File: src/rtl/counter_pkg.sv
// Shared definitions for the counter control/compare block.
//   - Word addresses of the four MMIO registers
//   - Bit positions inside CTRL and STATUS
//   - FSM state type
package counter_pkg;

    // Register word addresses
    localparam logic [1:0] CTRL_A   = 2'd0;
    localparam logic [1:0] CMP_A    = 2'd1;
    localparam logic [1:0] STATUS_A = 2'd2;
    localparam logic [1:0] COUNT_A  = 2'd3;

    // CTRL bit positions; CLR is write-only and not stored
    localparam int unsigned CTRL_EN      = 0;
    localparam int unsigned CTRL_AUTOCLR = 1;
    localparam int unsigned CTRL_IRQEN   = 2;
    localparam int unsigned CTRL_ONESHOT = 3;
    localparam int unsigned CTRL_CLR     = 4;

    // STATUS bit positions
    localparam int unsigned ST_MATCH = 0;
    localparam int unsigned ST_OVF   = 1;

    typedef enum logic [1:0] {IDLE, ARMED, FIRED} cnt_state_t;

endpackage

File: src/rtl/counter_ctrl.sv
// Control and compare stage for the free-running cycle counter.
// Provides CTRL/CMP/STATUS/COUNT word registers over a simple MMIO strobe
// interface, compare-match detection with auto-reload and one-shot modes,
// a sticky MATCH flag and a level interrupt.
//
// Ports:
//   clk        system clock
//   Rst        synchronous active-low reset
//   addr       word select: 0 CTRL, 1 CMP, 2 STATUS, 3 COUNT
//   wr_en      single-cycle write strobe
//   rd_en      single-cycle read strobe
//   wdata      write data
//   rdata      read data, valid the cycle after rd_en, held otherwise
//   cnt_dout   current counter value
//   cnt_ovflw  counter overflow flag (held by the counter until cleared)
//   cnt_zero   registered synchronous clear pulse to the counter
//   irq        level interrupt = MATCH & IRQEN
module counter_ctrl
    import counter_pkg::*;
#(
    parameter int unsigned CNT_W  = 32,
    parameter int unsigned ADDR_W = 2
) (
    input  logic              clk,
    input  logic              Rst,
    input  logic [ADDR_W-1:0] addr,
    input  logic              wr_en,
    input  logic              rd_en,
    input  logic [31:0]       wdata,
    output logic [31:0]       rdata,
    input  logic [CNT_W-1:0]  cnt_dout,
    input  logic              cnt_ovflw,
    output logic              cnt_zero,
    output logic              irq
);

    logic [CTRL_CLR-1:0] ctrl_q;
    logic [CNT_W-1:0]    cmp_q;
    logic                match_q;
    cnt_state_t          state_q;
    logic [31:0]         rdata_q;
    logic                cnt_zero_q;
    // Stretches the reset-driven clear into the first cycle after release
    logic                rst_hold_q;

    logic wr_ctrl, wr_cmp, wr_status;
    logic match_evt;
    logic zero_req;
    logic [31:0] rd_mux;

    assign wr_ctrl   = wr_en && (addr == ADDR_W'(CTRL_A));
    assign wr_cmp    = wr_en && (addr == ADDR_W'(CMP_A));
    assign wr_status = wr_en && (addr == ADDR_W'(STATUS_A));

    // Uses the registered CTRL/CMP, so a same-cycle write only affects later cycles
    assign match_evt = (state_q == ARMED) && (cnt_dout == cmp_q);

    // All clear sources merge into one pulse request
    assign zero_req = (wr_ctrl && wdata[CTRL_CLR])
                    | (wr_status && wdata[ST_OVF])
                    | (match_evt && ctrl_q[CTRL_AUTOCLR]);

    always_comb begin
        rd_mux = '0;
        case (addr)
            ADDR_W'(CTRL_A):   rd_mux = 32'(ctrl_q);
            ADDR_W'(CMP_A):    rd_mux = 32'(cmp_q);
            ADDR_W'(STATUS_A): rd_mux = {30'd0, cnt_ovflw, match_q};
            ADDR_W'(COUNT_A):  rd_mux = 32'(cnt_dout);
            default:           rd_mux = '0;
        endcase
    end

    always_ff @(posedge clk) begin
        if (!Rst) begin
            ctrl_q     <= '0;
            cmp_q      <= '1;
            match_q    <= 1'b0;
            state_q    <= IDLE;
            rdata_q    <= '0;
            cnt_zero_q <= 1'b1;
            rst_hold_q <= 1'b1;
        end else begin
            rst_hold_q <= 1'b0;
            cnt_zero_q <= rst_hold_q | zero_req;

            if (wr_ctrl) begin
                ctrl_q <= wdata[CTRL_CLR-1:0];
            end
            if (wr_cmp) begin
                cmp_q <= wdata[CNT_W-1:0];
            end

            // A new match beats a simultaneous write-1-to-clear
            match_q <= match_evt | (match_q & ~(wr_status & wdata[ST_MATCH]));

            if (rd_en) begin
                rdata_q <= rd_mux;
            end

            case (state_q)
                IDLE: begin
                    if (ctrl_q[CTRL_EN]) begin
                        state_q <= ARMED;
                    end
                end
                ARMED: begin
                    if (match_evt && ctrl_q[CTRL_ONESHOT]) begin
                        state_q <= FIRED;
                    end
                end
                FIRED: begin
                    if (wr_ctrl && wdata[CTRL_EN]) begin
                        state_q <= ARMED;
                    end
                end
                default: state_q <= IDLE;
            endcase

            // Disabling wins over every other transition; a match in this
            // cycle has already been captured in match_q above.
            if (wr_ctrl && !wdata[CTRL_EN]) begin
                state_q <= IDLE;
            end
        end
    end

    assign rdata    = rdata_q;
    assign cnt_zero = cnt_zero_q;
    assign irq      = match_q & ctrl_q[CTRL_IRQEN];

endmodule

File: config.mk
export PLATFORM = ihp-sg13g2
export DESIGN_NAME = counter_ctrl
export DESIGN_NICKNAME = d
export VERILOG_FILES = /design/src/rtl/counter_pkg.sv /design/src/rtl/counter_ctrl.sv
export SDC_FILE = /design/constraint.sdc
export NUM_CORES = 1
export LEC_CHECK = 0
export ABC_AREA = 0
export BUFFER_PORTS_ARGS = -buffer_cell sg13g2_buf_2
export CAP_MARGIN = 40
export CORE_AREA = 18 18 136 139
export CTS_BUF_LIST = sg13g2_buf_4 sg13g2_buf_8
export CTS_CLUSTER_DIAMETER = 120
export CTS_CLUSTER_SIZE = 4
export DETAILED_ROUTE_END_ITERATION = 12
export DIE_AREA = 0 0 154 157
export PLACE_DENSITY = 0.75
export SLEW_MARGIN = 15
export SYNTH_ARGS = -nofsm -noshare
export SYNTH_HDL_FRONTEND = slang
export SYNTH_SLANG_ARGS = --single-unit
File: constraint.sdc
create_clock -name clk -period 1.4 [get_ports clk]
set_clock_uncertainty 0.1 [all_clocks]
set_input_delay 0 -clock clk [delete_from_list [all_inputs] [get_ports clk]]
set_output_delay 0 -clock clk [all_outputs]
set_load 0.01 [all_outputs]
Yosys cells after proc, flatten, opt, wreduce, memory -nomap -nowiden --
Cells that the tools add are included.
Word-level totals: register bits after elaboration 73, bits of input ports 71, output and inout bits 34, word-level logic and storage cells 46
Cells by class: eq/ne operators 9, muxes and demuxes 6, bitwise gates (word level) 9, reduce and logical (&&, ||, !) cells 15
Operators by type and width (count):
- $pmux W32 S4 | 1
- $eq A32 B32 Y1 | 1
- $logic_and A1 B1 Y1 | 10
- $eq A2 B2 Y1 const B | 3
- $mux W2 | 3
- $pmux W2 S3 | 1
- $eq A2 B1 Y1 const B | 2
- $logic_not A2 Y1 | 2
- $ne A2 B2 Y1 const B | 2
- $or A1 B1 Y1 | 4
- $and A1 B1 Y1 | 3
- $reduce_and A3 Y1 | 1
- $ne A2 B1 Y1 const B | 1
- $not A1 Y1 | 2
- $reduce_or A2 Y1 | 1
- $logic_not A1 Y1 | 1
- $mux W1 | 1

Logic depth before layout (Yosys ltp) --
Gate-level depths: netlist of the first run.
depth after elaboration 6, gate-level depth with buffers 6, mapped depth without buffers 5

Worst setup path before layout of the first run --
Ideal clock, no wire load.
path kind register -> register, from reg cmp_q[4], to reg state_q[1], setup time 0.127 ns, arrival time 0.872 ns, required time 1.173 ns, slack 0.300 ns, cell stages (with the launch flop) 6, buffers on the path 0, clock period less this slack 1.100 ns, path through dfrbpq_1 xor2_1 nor4_1 nand4_1 or4_1 o21ai_1
Between the ends: longest elaborated chain between the ends 5
Ends and longest elaborated chain:
- start: declaration | RTL line counter_ctrl.sv:38 | logic [CNT_W-1:0] cmp_q;
- start signal: assignment | RTL line counter_ctrl.sv:91 | cmp_q <= wdata[CNT_W-1:0];
- $eq A32 B32 Y1 | RTL line counter_ctrl.sv:56 | assign match_evt = (state_q == ARMED) && (cnt_dout == cmp_q);
- $logic_and A1 B1 Y1 | RTL line counter_ctrl.sv:56
- $logic_and A1 B1 Y1 | RTL line counter_ctrl.sv:108 | if (match_evt && ctrl_q[CTRL_ONESHOT]) begin
- $ne A2 B1 Y1 (no source line)
- $reduce_and A3 Y1 (no source line)
- end signal: assignment | RTL line counter_ctrl.sv:109 | state_q <= FIRED;
- end signal: assignment | RTL line counter_ctrl.sv:114 | state_q <= ARMED;
- end signal: assignment | RTL line counter_ctrl.sv:117 | default: state_q <= IDLE;
- end: declaration | RTL line counter_ctrl.sv:40 | cnt_state_t state_q;
Every way passes these cells. A chain may end at the register's enable or synchronous reset.

Worst setup path after layout of the first run --
from reg cmp_q[9], to reg cnt_zero_q, in the netlist cnt_zero
Between the ends: longest elaborated chain between the ends 5
Ends and longest elaborated chain:
- $eq A32 B32 Y1 | RTL line counter_ctrl.sv:56
- $logic_and A1 B1 Y1 | RTL line counter_ctrl.sv:56
- $logic_and A1 B1 Y1 | RTL line counter_ctrl.sv:61 | | (match_evt && ctrl_q[CTRL_AUTOCLR]);
- $or A1 B1 Y1 | RTL line counter_ctrl.sv:61
- $or A1 B1 Y1 | RTL line counter_ctrl.sv:85 | cnt_zero_q <= rst_hold_q | zero_req;
- end signal: assignment | RTL line counter_ctrl.sv:85
- end: declaration | RTL line counter_ctrl.sv:42 | logic cnt_zero_q;
Every way passes these cells.

==> run_results.csv, run 1 <==
group,metric,value,unit
floorplan,core.rowCount,31,
finish,num-fill-cells,573,
yosys,synth_area,0.00675,sq mm
grt,grt_max_degree,17,
timing,rsz0062_at_grt,"no",
timing,finalSetupTns,0,ns
timing,relSlewSlack,0.888,
job,maxCapViolations,0,
worst_setup_path,worst_path_max_delay_cell,"nor4_1",
worst_setup_path,crit_family,"simple AND/OR/NAND/NOR gates",
clock_tree,cts_tree,"built",
finish,final_cell_mix,"buf_2 (109), dlygate4sd3_1 (94), dfrbpq_1 (73), tiehi (73), nand2_1 (70)",
yosys,netlist.area_leader.share,0.530,
yosys,synth_area_leaders,"dfrbpq_1 (53%), mux2_1 (8.1%), nand2_1 (7.5%), xor2_1 (6.9%), nand3_1 (5.1%)",
route,wl_metal2,9620,um
worst_setup_path,worstPathMaxFanout,3,
timing,tightest_slew,0.281,ns
route,wl_per_cell,25.1,um
timing,hold_viol,0,
clock_tree,clock_latency,0.33,ns
finish,nNetsFinal,750,
floorplan,io_pins,105,
timing,final-max-slew-violation-count,0,
worst_setup_path,rrSetupSlack,0.08,ns
route,wirelength,17200,um
route,dr_wl_metal3,6840,um
power_and_ir_drop,ir_drop,12.9,mV
timing,setup-violations-final,0,
power_and_ir_drop,p_per_area,482,mW/mm^2
worst_setup_path,worstSetupStartpointType,"register",
worst_setup_path,cp_cell_sequence,"xor2_1 > nor4_1 > nand2_1 > nor3_1 > a21o_1",
finish,synthToLayoutAreaGrowth,52.1,%
route,metal4_length,718,um
worst_setup_path,cpPeakStageDelay,0.27,ns
yosys,avgSynthCellArea,17.8,sq um
worst_setup_path,startpoint,"cmp_q[9]",
placed_design,placed_cell_area,0.00829,sq mm
yosys,yosysTopAreaCell,"dfrbpq_1",
finish,drive_gt1_frac,0.193,
worst_hold_path,min_path_type,"in -> reg",
worst_setup_path,critPathBufInv,0,
finish,final_common_cell,"buf_2",
grt,grtUsageTotal,0.0989,
yosys,netlist_instances,379,
timing,fin_crit_sh,0.946,
grt,first_global_vias,3846,
run_status,status,"finished with violations",
route,vias,3672,
floorplan,core_area,0.0138,sq mm
worst_setup_path,r2r_start,"cmp_q[9]",
floorplan,fp.dieH,157,um
placed_design,dp.cells,566,
clock_tree,clockBufferDepth,2,
yosys,yosysSeqAreaShare,0.530,
placed_design,gp_congestion,0.509,
worst_setup_path,path_class,"reg -> reg",
grt,grt_pass1_wl,26500,um
placed_design,place_ws,0.0868,ns
worst_setup_path,cp-end-kind,"register",
floorplan,dieArea,0.0242,sq mm
placed_design,dp_hpwl,12600,um
finish,final_area,0.0103,sq mm
clock_tree,cts_num_sinks,73,
worst_setup_path,critPathArrivalTime,1.44,ns
floorplan,die_width,154,um
timing,layout_setup_ws,0.0754,ns
timing,drv_fanout,1,
clock_tree,numCtsBuffers,17,
worst_hold_path,worst_hold_startpoint,"addr[1]",
clock_tree,cts.clk_slew.worst_paths,0.03,ns
timing,fin_crit,1.32,ns
placed_design,io_buffers,104,
route,drt_pass1_iterations,4,
grt,antenna_found_initial,0,
clock_tree,cts-root-buf,"buf_4",
clock_tree,htree_levels,4,
yosys,ys_seq_elements,73,
run_status,violations,"fanout limit",
timing,max_freq,755,MHz
floorplan,nWellTaps,0,
route,drt_iter0_drc,231,
power_and_ir_drop,power,4950,uW
yosys,ys_types,28,
route,drc,0,
route,ant_nets,0,
worst_setup_path,cp.required,1.51,ns
floorplan,start_util,0.490,
power_and_ir_drop,leakage,0.308,uW
grt,overflow,0,
finish,layout.cells.non_filler,684,
clock_tree,postCtsSetupRepairBufs,0,
finish,n_antenna_cell,0,
route,viasPerCell,5.37,
yosys,yosysWarnings,1,
cell families after synthesis:
kind of cell,share of synthesized area
simple gates,0.205
flops,0.530
compound gates,0.0652
mux,0.0949
xor+xnor,0.0688
buf+inv,0.0347
other cells,0.00108
through the flow:
step | hold slack (ns) | utilization
after floorplan | 0.00932 | -
after global placement | 0.0888 | 0.602
after detailed placement | 0.0914 | 0.602
after CTS | 0.00385 | 0.744
after global routing | 0.0300 | 0.745
final | 0.0239 | 0.745
cells in the mapped netlist, drive strengths merged:
library cell / instances
a21o: 2
a21oi: 6
a221oi: 2
a22oi: 28
and2: 1
and3: 2
buf: 25
dfrbpq: 73
inv: 6
mux2: 31
mux4: 2
nand2: 70
nand3: 38
nand3b: 2
nand4: 3
nor2: 35
nor2b: 2
nor3: 7
nor4: 7
o21ai: 3
or4: 1
tiehi: 1
xor2: 32
worst register-to-register path, stage by stage, from the launching register on:
cell      delay, ns
dfrbpq_1       0.20
xor2_1         0.12
nor4_1         0.27
nand2_1        0.17
nor3_1         0.19
a21o_1         0.16
power breakdown:
| part | switching [uW] | internal [uW] | total, uW |
|---|---|---|---|
| Clock | 580 | 875 | 1460 |
| Sequential | 44.8 | 2830 | 2880 |
| Combinational | 266 | 347 | 613 |
registers in the layout, indices dropped and copies added, names as in the netlist:
name and count:
cmp_q 32, ctrl_q 4, rdata 32, state_q 2, match_q 1, rst_hold_q 1
cnt_zero 1
layout make-up:
type                       instances  area, sq um  area share
sequential                        73         3580       0.348
multi-input combinational        274         2940       0.287
timing repair buffer             234         2760       0.268
tie                               73          530      0.0516
clock buffer                      17          392      0.0382
clock inverter                     7         38.1     0.00371
inverter                           6         32.7     0.00318
metal layers:
metal / up-vias / global-route usage / share of wire
Metal1: 1906 / - / -
Metal2: 1654 / 0.272 / 0.56
Metal3: 112 / 0.139 / 0.40
Metal4: 0 / 0.00311 / 0.042
Metal5: - / 0 / 0
worst paths after layout:
kind               endpoint  depth (start not counted)
setup / recovery   cnt_zero                          5
hold / removal    cmp_q[22]                          5
hold reg to reg    rdata[2]                          2
setup reg to reg   cnt_zero                          5
what timing repair did:
item / in CTS / in global routing
endpoints found under the setup margin: 0 / 3
hold buffers: 94 / 0
endpoints found under the hold margin: 72 / 0
gates resized for setup: 0 / 1
Power figures use the tool's default switching activity.
==> inputs of run 2 (changes only) <==
--- a/config.mk
+++ b/config.mk
@@ -6,7 +6,6 @@
 export NUM_CORES = 1
 export LEC_CHECK = 0
 export ABC_AREA = 0
-export BUFFER_PORTS_ARGS = -buffer_cell sg13g2_buf_2
 export CAP_MARGIN = 40
 export CORE_AREA = 18 18 136 139
 export CTS_BUF_LIST = sg13g2_buf_4 sg13g2_buf_8
@@ -14,7 +13,8 @@
 export CTS_CLUSTER_SIZE = 4
 export DETAILED_ROUTE_END_ITERATION = 12
 export DIE_AREA = 0 0 154 157
-export PLACE_DENSITY = 0.75
+export DONT_BUFFER_PORTS = 1
+export PLACE_DENSITY = 0.66
 export SLEW_MARGIN = 15
 export SYNTH_ARGS = -nofsm -noshare
 export SYNTH_HDL_FRONTEND = slang
==> run 2 against run 1 <==
Effect of this change:
- via count down 8.6%
- combinational power decreased by 13%
- setup slack lost 0.066 ns
- largest power group unchanged
- utilization fell by 4.7 points
- sequential share of layout area up 2.3 points
- clock power is essentially flat
- sequential power about the same
- cell area is 6.3% lower
- hold slack worse by 0.047 ns
- the run ends with hold timing, fanout limit unresolved
- cell count shrank 13%
- die area stayed put
- global-route usage down 0.36 points
==> run_results.csv, run 2 (synthesis results as in run 1) <==
group,metric,value,unit
finish,synthToLayoutAreaGrowth,42.6,%
placed_design,gp_congestion,0.506,
timing,timing.hold.ws,-0.0228,ns
placed_design,dp_hpwl,11700,um
floorplan,nWellTaps,0,
floorplan,core_area,0.0138,sq mm
worst_setup_path,cp-end-kind,"register",
run_status,status,"finished with violations",
grt,grt_pass1_wl,25000,um
job,maxCapViolations,0,
timing,relSlewSlack,0.900,
finish,drive_gt1_frac,0.0471,
timing,fin_crit_sh,0.994,
clock_tree,clock_latency,0.34,ns
route,wirelength,16900,um
route,drc,0,
clock_tree,htree_levels,4,
timing,tightest_slew,0.252,ns
clock_tree,cts-root-buf,"buf_4",
timing,max_freq,719,MHz
worst_hold_path,hold_path_depth,4,
power_and_ir_drop,leakage,0.333,uW
worst_setup_path,cp.required,1.52,ns
grt,antenna_found_initial,0,
floorplan,die_width,154,um
worst_setup_path,ff2ff_path_depth,5,
clock_tree,cts_tree,"built",
route,drt_iter0_drc,202,
floorplan,core.rowCount,31,
route,drt_pass1_iterations,4,
timing,fin_crit,1.39,ns
worst_setup_path,worst_path_max_delay_cell,"dlygate4sd3_1",
route,ant_nets,0,
clock_tree,clockBufferDepth,2,
timing,setup-violations-final,0,
grt,grt_max_degree,38,
route,dr_wl_metal3,6810,um
grt,grtUsageTotal,0.0953,
worst_setup_path,path_class,"in -> reg",
route,wl_per_cell,28.4,um
route,metal4_length,502,um
worst_setup_path,cpPeakStageDelay,0.41,ns
placed_design,io_buffers,0,
power_and_ir_drop,power,4890,uW
finish,final_cell_mix,"dlygate4sd3_1 (114), dfrbpq_1 (73), tiehi (73)",
floorplan,fp.dieH,157,um
route,vias,3358,
route,wl_metal2,9570,um
grt,overflow,0,
power_and_ir_drop,ir_drop,6.74,mV
timing,hold_viol,2,
worst_setup_path,cp_cell_sequence,"dlygate4sd3_1 > nor2_2 > nand3_1 > dlygate4sd3_1 > a21oi_1 > dlygate4sd3_1",
worst_setup_path,critPathArrivalTime,1.51,ns
grt,first_global_vias,3452,
floorplan,dieArea,0.0242,sq mm
timing,final-max-slew-violation-count,0,
timing,drv_fanout,1,
floorplan,start_util,0.490,
finish,nNetsFinal,660,
route,viasPerCell,5.65,
worst_setup_path,worstSetupStartpointType,"input port",
clock_tree,numCtsBuffers,17,
power_and_ir_drop,p_per_area,508,mW/mm^2
finish,n_antenna_cell,0,
clock_tree,cts.clk_slew.worst_paths,0.03,ns
floorplan,io_pins,105,
run_status,violations,"hold timing, fanout limit",
worst_setup_path,crit_top_cell,"dlygate4sd3_1",
worst_hold_path,min_path_type,"in -> reg",
finish,final_common_cell,"dlygate4sd3_1",
clock_tree,cts_num_sinks,73,
worst_setup_path,worstPathMaxFanout,6,
run 2: report_power, final:
part | total, uW | switching (uW) | internal [uW]
sequential | 2890 | 61.0 | 2830
combinational | 535 | 205 | 330
clock | 1460 | 584 | 877
total | 4890 | 850 | 4040
run 2: layer usage:
layer / GRT usage / vias up / share of wire
Metal4: 0.00253 / 0 / 0.030
Metal5: 0 / - / 0
Metal3: 0.138 / 91 / 0.40
Metal2: 0.258 / 1540 / 0.57
Metal1: - / 1727 / -
run 2: timing repair:
action	in CTS	in global routing
endpoints found under the setup margin	0	29
hold endpoints to repair	72	8
gates resized for setup	0	2
setup buffers	0	5
hold buffers	101	15
run 2: final timing paths:
path / to / slack, ns / start
setup / recovery: ctrl_q[0] / 0.009 / addr[0]
hold / removal: ctrl_q[1] / -0.02 / addr[1]
setup reg to reg: match_q / 0.14 / cmp_q[12]
hold reg to reg: cnt_zero / 0.25 / ctrl_q[1]
run 2: worst max-delay path: cells and delay by family:
| family | cells | cell delay (ns) |
|---|---|---|
| compound gates | 1 | 0.08 |
| buf+inv | 3 | 1.21 |
| simple gates | 2 | 0.23 |
run 2: cell type report:
class | count | area [sq um]
sequential | 73 | 3580
tie | 73 | 530
inverter | 6 | 34.5
timing repair buffer | 144 | 2110
clock buffer | 17 | 392
clock inverter | 7 | 38.1
multi-input combinational | 274 | 2940
fill | 658 | 4160
run 2: through the flow:
step	worst slack, ns	TNS, ns	instances	util	area [sq um]
3_5_place_dp	0.160	0	451	0.528	7280
5_1_grt	-0.00558	-0.00558	594	0.698	9620
2_1_floorplan	0.300	0	451	-	7270
3_3_place_gp	0.172	0	451	0.528	7280
4_1_cts	0.00561	0	576	0.679	9360
6_report	0.00898	0	594	0.698	9620
==> inputs of run 3 (changes only) <==
--- a/config.mk
+++ b/config.mk
@@ -5,16 +5,16 @@
 export SDC_FILE = /design/constraint.sdc
 export NUM_CORES = 1
 export LEC_CHECK = 0
-export ABC_AREA = 0
+export ABC_AREA = 1
 export CAP_MARGIN = 40
-export CORE_AREA = 18 18 136 139
+export CORE_AREA = 18 18 137 140
 export CTS_BUF_LIST = sg13g2_buf_4 sg13g2_buf_8
 export CTS_CLUSTER_DIAMETER = 120
 export CTS_CLUSTER_SIZE = 4
 export DETAILED_ROUTE_END_ITERATION = 12
-export DIE_AREA = 0 0 154 157
+export DIE_AREA = 0 0 155 158
 export DONT_BUFFER_PORTS = 1
-export PLACE_DENSITY = 0.66
+export PLACE_DENSITY = 0.67
 export SLEW_MARGIN = 15
 export SYNTH_ARGS = -nofsm -noshare
 export SYNTH_HDL_FRONTEND = slang
==> run 3 against run 2 <==
Effect of this change:
- the flow still finishes with violations (hold timing, fanout limit)
- synthesized cell count increased by 19%
- cell count up 18%
- sequential power about the same
- clock power hardly changed
- synthesized area up 2.3%
- combinational power grew 12%
- hold slack worse by 0.026 ns
- flip-flop and latch count is the same
- total power increased by 2.2%
- utilization is 0.95 points higher
==> run_results.csv, run 3 <==
group,metric,value,unit
worst_setup_path,cp-end-kind,"register",
yosys,ys_top_cells_by_count,"a21oi_1 (78), dfrbpq_1 (73), o21ai_1 (70)",
placed_design,io_buffers,0,
grt,grt_pass1_wl,26800,um
clock_tree,cts_tree,"built",
worst_setup_path,path_class,"in -> reg",
route,drt_iter0_drc,282,
timing,final-max-slew-violation-count,0,
power_and_ir_drop,power,5000,uW
timing,timing.hold.ws,-0.0492,ns
clock_tree,clock_latency,0.34,ns
floorplan,start_util,0.481,
yosys,synth_area,0.00690,sq mm
yosys,avgSynthCellArea,15.3,sq um
run_status,status,"finished with violations",
clock_tree,cts.clk_slew.worst_paths,0.03,ns
yosys,synthFlopType,"dfrbpq_1",
route,viasPerCell,5.66,
timing,fin_crit,1.39,ns
route,dr_wl_metal3,8100,um
worst_setup_path,rrSetupSlack,0.05,ns
timing,max_freq,721,MHz
route,ant_nets,0,
job,maxCapViolations,0,
placed_design,dp_hpwl,12200,um
finish,num-fill-cells,669,
placed_design,gp_congestion,0.549,
worst_hold_path,min_path_type,"in -> reg",
yosys,yosysSeqAreaShare,0.518,
floorplan,dieArea,0.0245,sq mm
worst_setup_path,ff2ff_path_depth,4,
grt,first_global_vias,3810,
power_and_ir_drop,p_per_area,492,mW/mm^2
yosys,synth_area_leaders,"dfrbpq_1 (52%), a21oi_1 (10%), o21ai_1 (9.2%), a22oi_1 (4.6%), nor2_1 (4.5%)",
yosys,netlist_instances,452,
floorplan,io_pins,105,
route,wirelength,19000,um
grt,grtUsageTotal,0.101,
grt,antenna_found_initial,0,
finish,nNetsFinal,767,
route,metal4_length,788,um
floorplan,core.rowCount,32,
clock_tree,numCtsBuffers,17,
floorplan,fp.dieH,158,um
worst_setup_path,cp-endpoint,"rdata[14]",
yosys,ys_seq_elements,73,
yosys,netlist.area_leader.share,0.518,
finish,fin_util,0.708,
timing,fin_crit_sh,0.991,
clock_tree,htree_levels,4,
power_and_ir_drop,leakage,0.344,uW
worst_setup_path,critPathArrivalTime,1.50,ns
finish,drive_gt1_frac,0.0670,
finish,final_common_cell,"dlygate4sd3_1",
route,drc,0,
yosys,yosysTopAreaCell,"dfrbpq_1",
grt,overflow,0,
worst_setup_path,worstPathMaxFanout,8,
timing,tightest_slew,0.201,ns
finish,synthToLayoutAreaGrowth,47.0,%
route,wl_per_cell,27.1,um
worst_setup_path,worstSetupStartpointType,"input port",
worst_setup_path,r2r_start,"rdata[19]",
yosys,ys_types,28,
grt,grt_max_degree,47,
yosys,yosysWarnings,1,
clock_tree,cts_num_sinks,73,
clock_tree,cts-root-buf,"buf_4",
timing,drv_fanout,1,
run_status,violations,"hold timing, fanout limit",
route,wl_metal2,10100,um
timing,setup-violations-final,0,
yosys,yosysMostFrequentCell,"a21oi_1",
power_and_ir_drop,ir_drop,9.72,mV
timing,hold_viol,8,
floorplan,nWellTaps,0,
worst_setup_path,startpoint,"addr[0]",
clock_tree,clockBufferDepth,2,
route,vias,3971,
floorplan,core_area,0.0143,sq mm
floorplan,die_width,155,um
worst_setup_path,cp.required,1.52,ns
route,drt_pass1_iterations,4,
worst_setup_path,reg2reg_to,"rdata[19]",
timing,relSlewSlack,0.920,
finish,final_cell_mix,"dlygate4sd3_1 (136), a21oi_1 (78), tiehi (73)",
finish,n_antenna_cell,0,
[run 3: cell types whose count changed in the layout (fill, tap and decap cells not counted), moves of 6 or more]
| cell | change |
|---|---|
| mux2_1 | -30 |
| a21oi_1 | +72 |
| inv_2 | +11 |
| nand2_1 | -40 |
| xor2_1 | -25 |
| nor2_1 | +10 |
| dlygate4sd3_1 | +22 |
| inv_1 | +39 |
| nand3_1 | -32 |
| buf_1 | +15 |
| nor4_1 | -6 |
| o21ai_1 | +67 |
[run 3: how the worst min path moves through the flow]
stage | cells after the start | slack [ns] | to | from
detailed placement | 1 | 0.00002 | rdata[10] | rd_en
global placement | 1 | -0.003 | rdata[10] | rd_en
floorplan | 2 | 0.01 | rdata[29] | cnt_dout[29]
finish | 4 | -0.05 | cnt_zero | Rst
global route | 2 | 0.004 | rdata[12] | rd_en
CTS | 2 | -0.29 | rdata[30] | cnt_dout[30]
[run 3: report_power, final]
group          switching, uW  internal [uW]
clock                    600            876
combinational            266            334
sequential              69.7           2850
total                    936           4060
[run 3: timing repair]
item	4_1_cts	5_1_grt
gates resized for setup	0	2
hold buffers	110	28
setup buffers	0	5
endpoints found under the setup margin	0	9
hold endpoints to repair	73	17
[run 3: kinds of logic (layout without fill, tap and decap cells)]
kind of cell	Yosys count	after routing	share of synthesized area
other	1	73	0.00105
DFF	73	73	0.518
buffers and inverters	83	260	0.0873
AOI/OAI and AO/OA	181	181	0.248
xor gates and xnor gates	11	11	0.0231
and+or+nand+nor	103	103	0.122
[run 3: final cells by class]
class	instances	area [sq um]	area share
repair buffers	180	2570	0.253
tie cells	73	530	0.0522
multi-input cells	295	2720	0.268
clock buffers	17	392	0.0386
inverters	56	327	0.0322
clock inverters	7	38.1	0.00375
flip-flops and latches	73	3580	0.353
[run 3: worst max-delay path: stages]
cell           delay (ns)
inv_2                0.03
nor2_2               0.09
dlygate4sd3_1        0.39
buf_1                0.16
buf_1                0.22
a22oi_1              0.12
a21oi_1              0.09
dlygate4sd3_1        0.39
[run 3: per-stage QoR]
step / instances / setup TNS (ns) / hold WS [ns] / setup WS [ns] / instance area, sq um
finish: 701 / 0 / -0.0492 / 0.0131 / 10100
global route: 701 / -0.0160 / 0.00366 / -0.0117 / 10100
CTS: 658 / 0 / -0.291 / 0.0384 / 9600
detailed placement: 524 / 0 / 0.0000164 / 0.239 / 7370
global placement: 524 / 0 / -0.00276 / 0.258 / 7370
floorplan: 524 / 0 / 0.0105 / 0.411 / 7430
[run 3: metal layers]
metal / global-route usage / part of all wire / vias to the layer above
Metal1: - / - / 2003
Metal2: 0.270 / 0.53 / 1840
Metal3: 0.149 / 0.43 / 128
Metal4: 0 / 0.042 / 0
Metal5: 0 / 0 / -
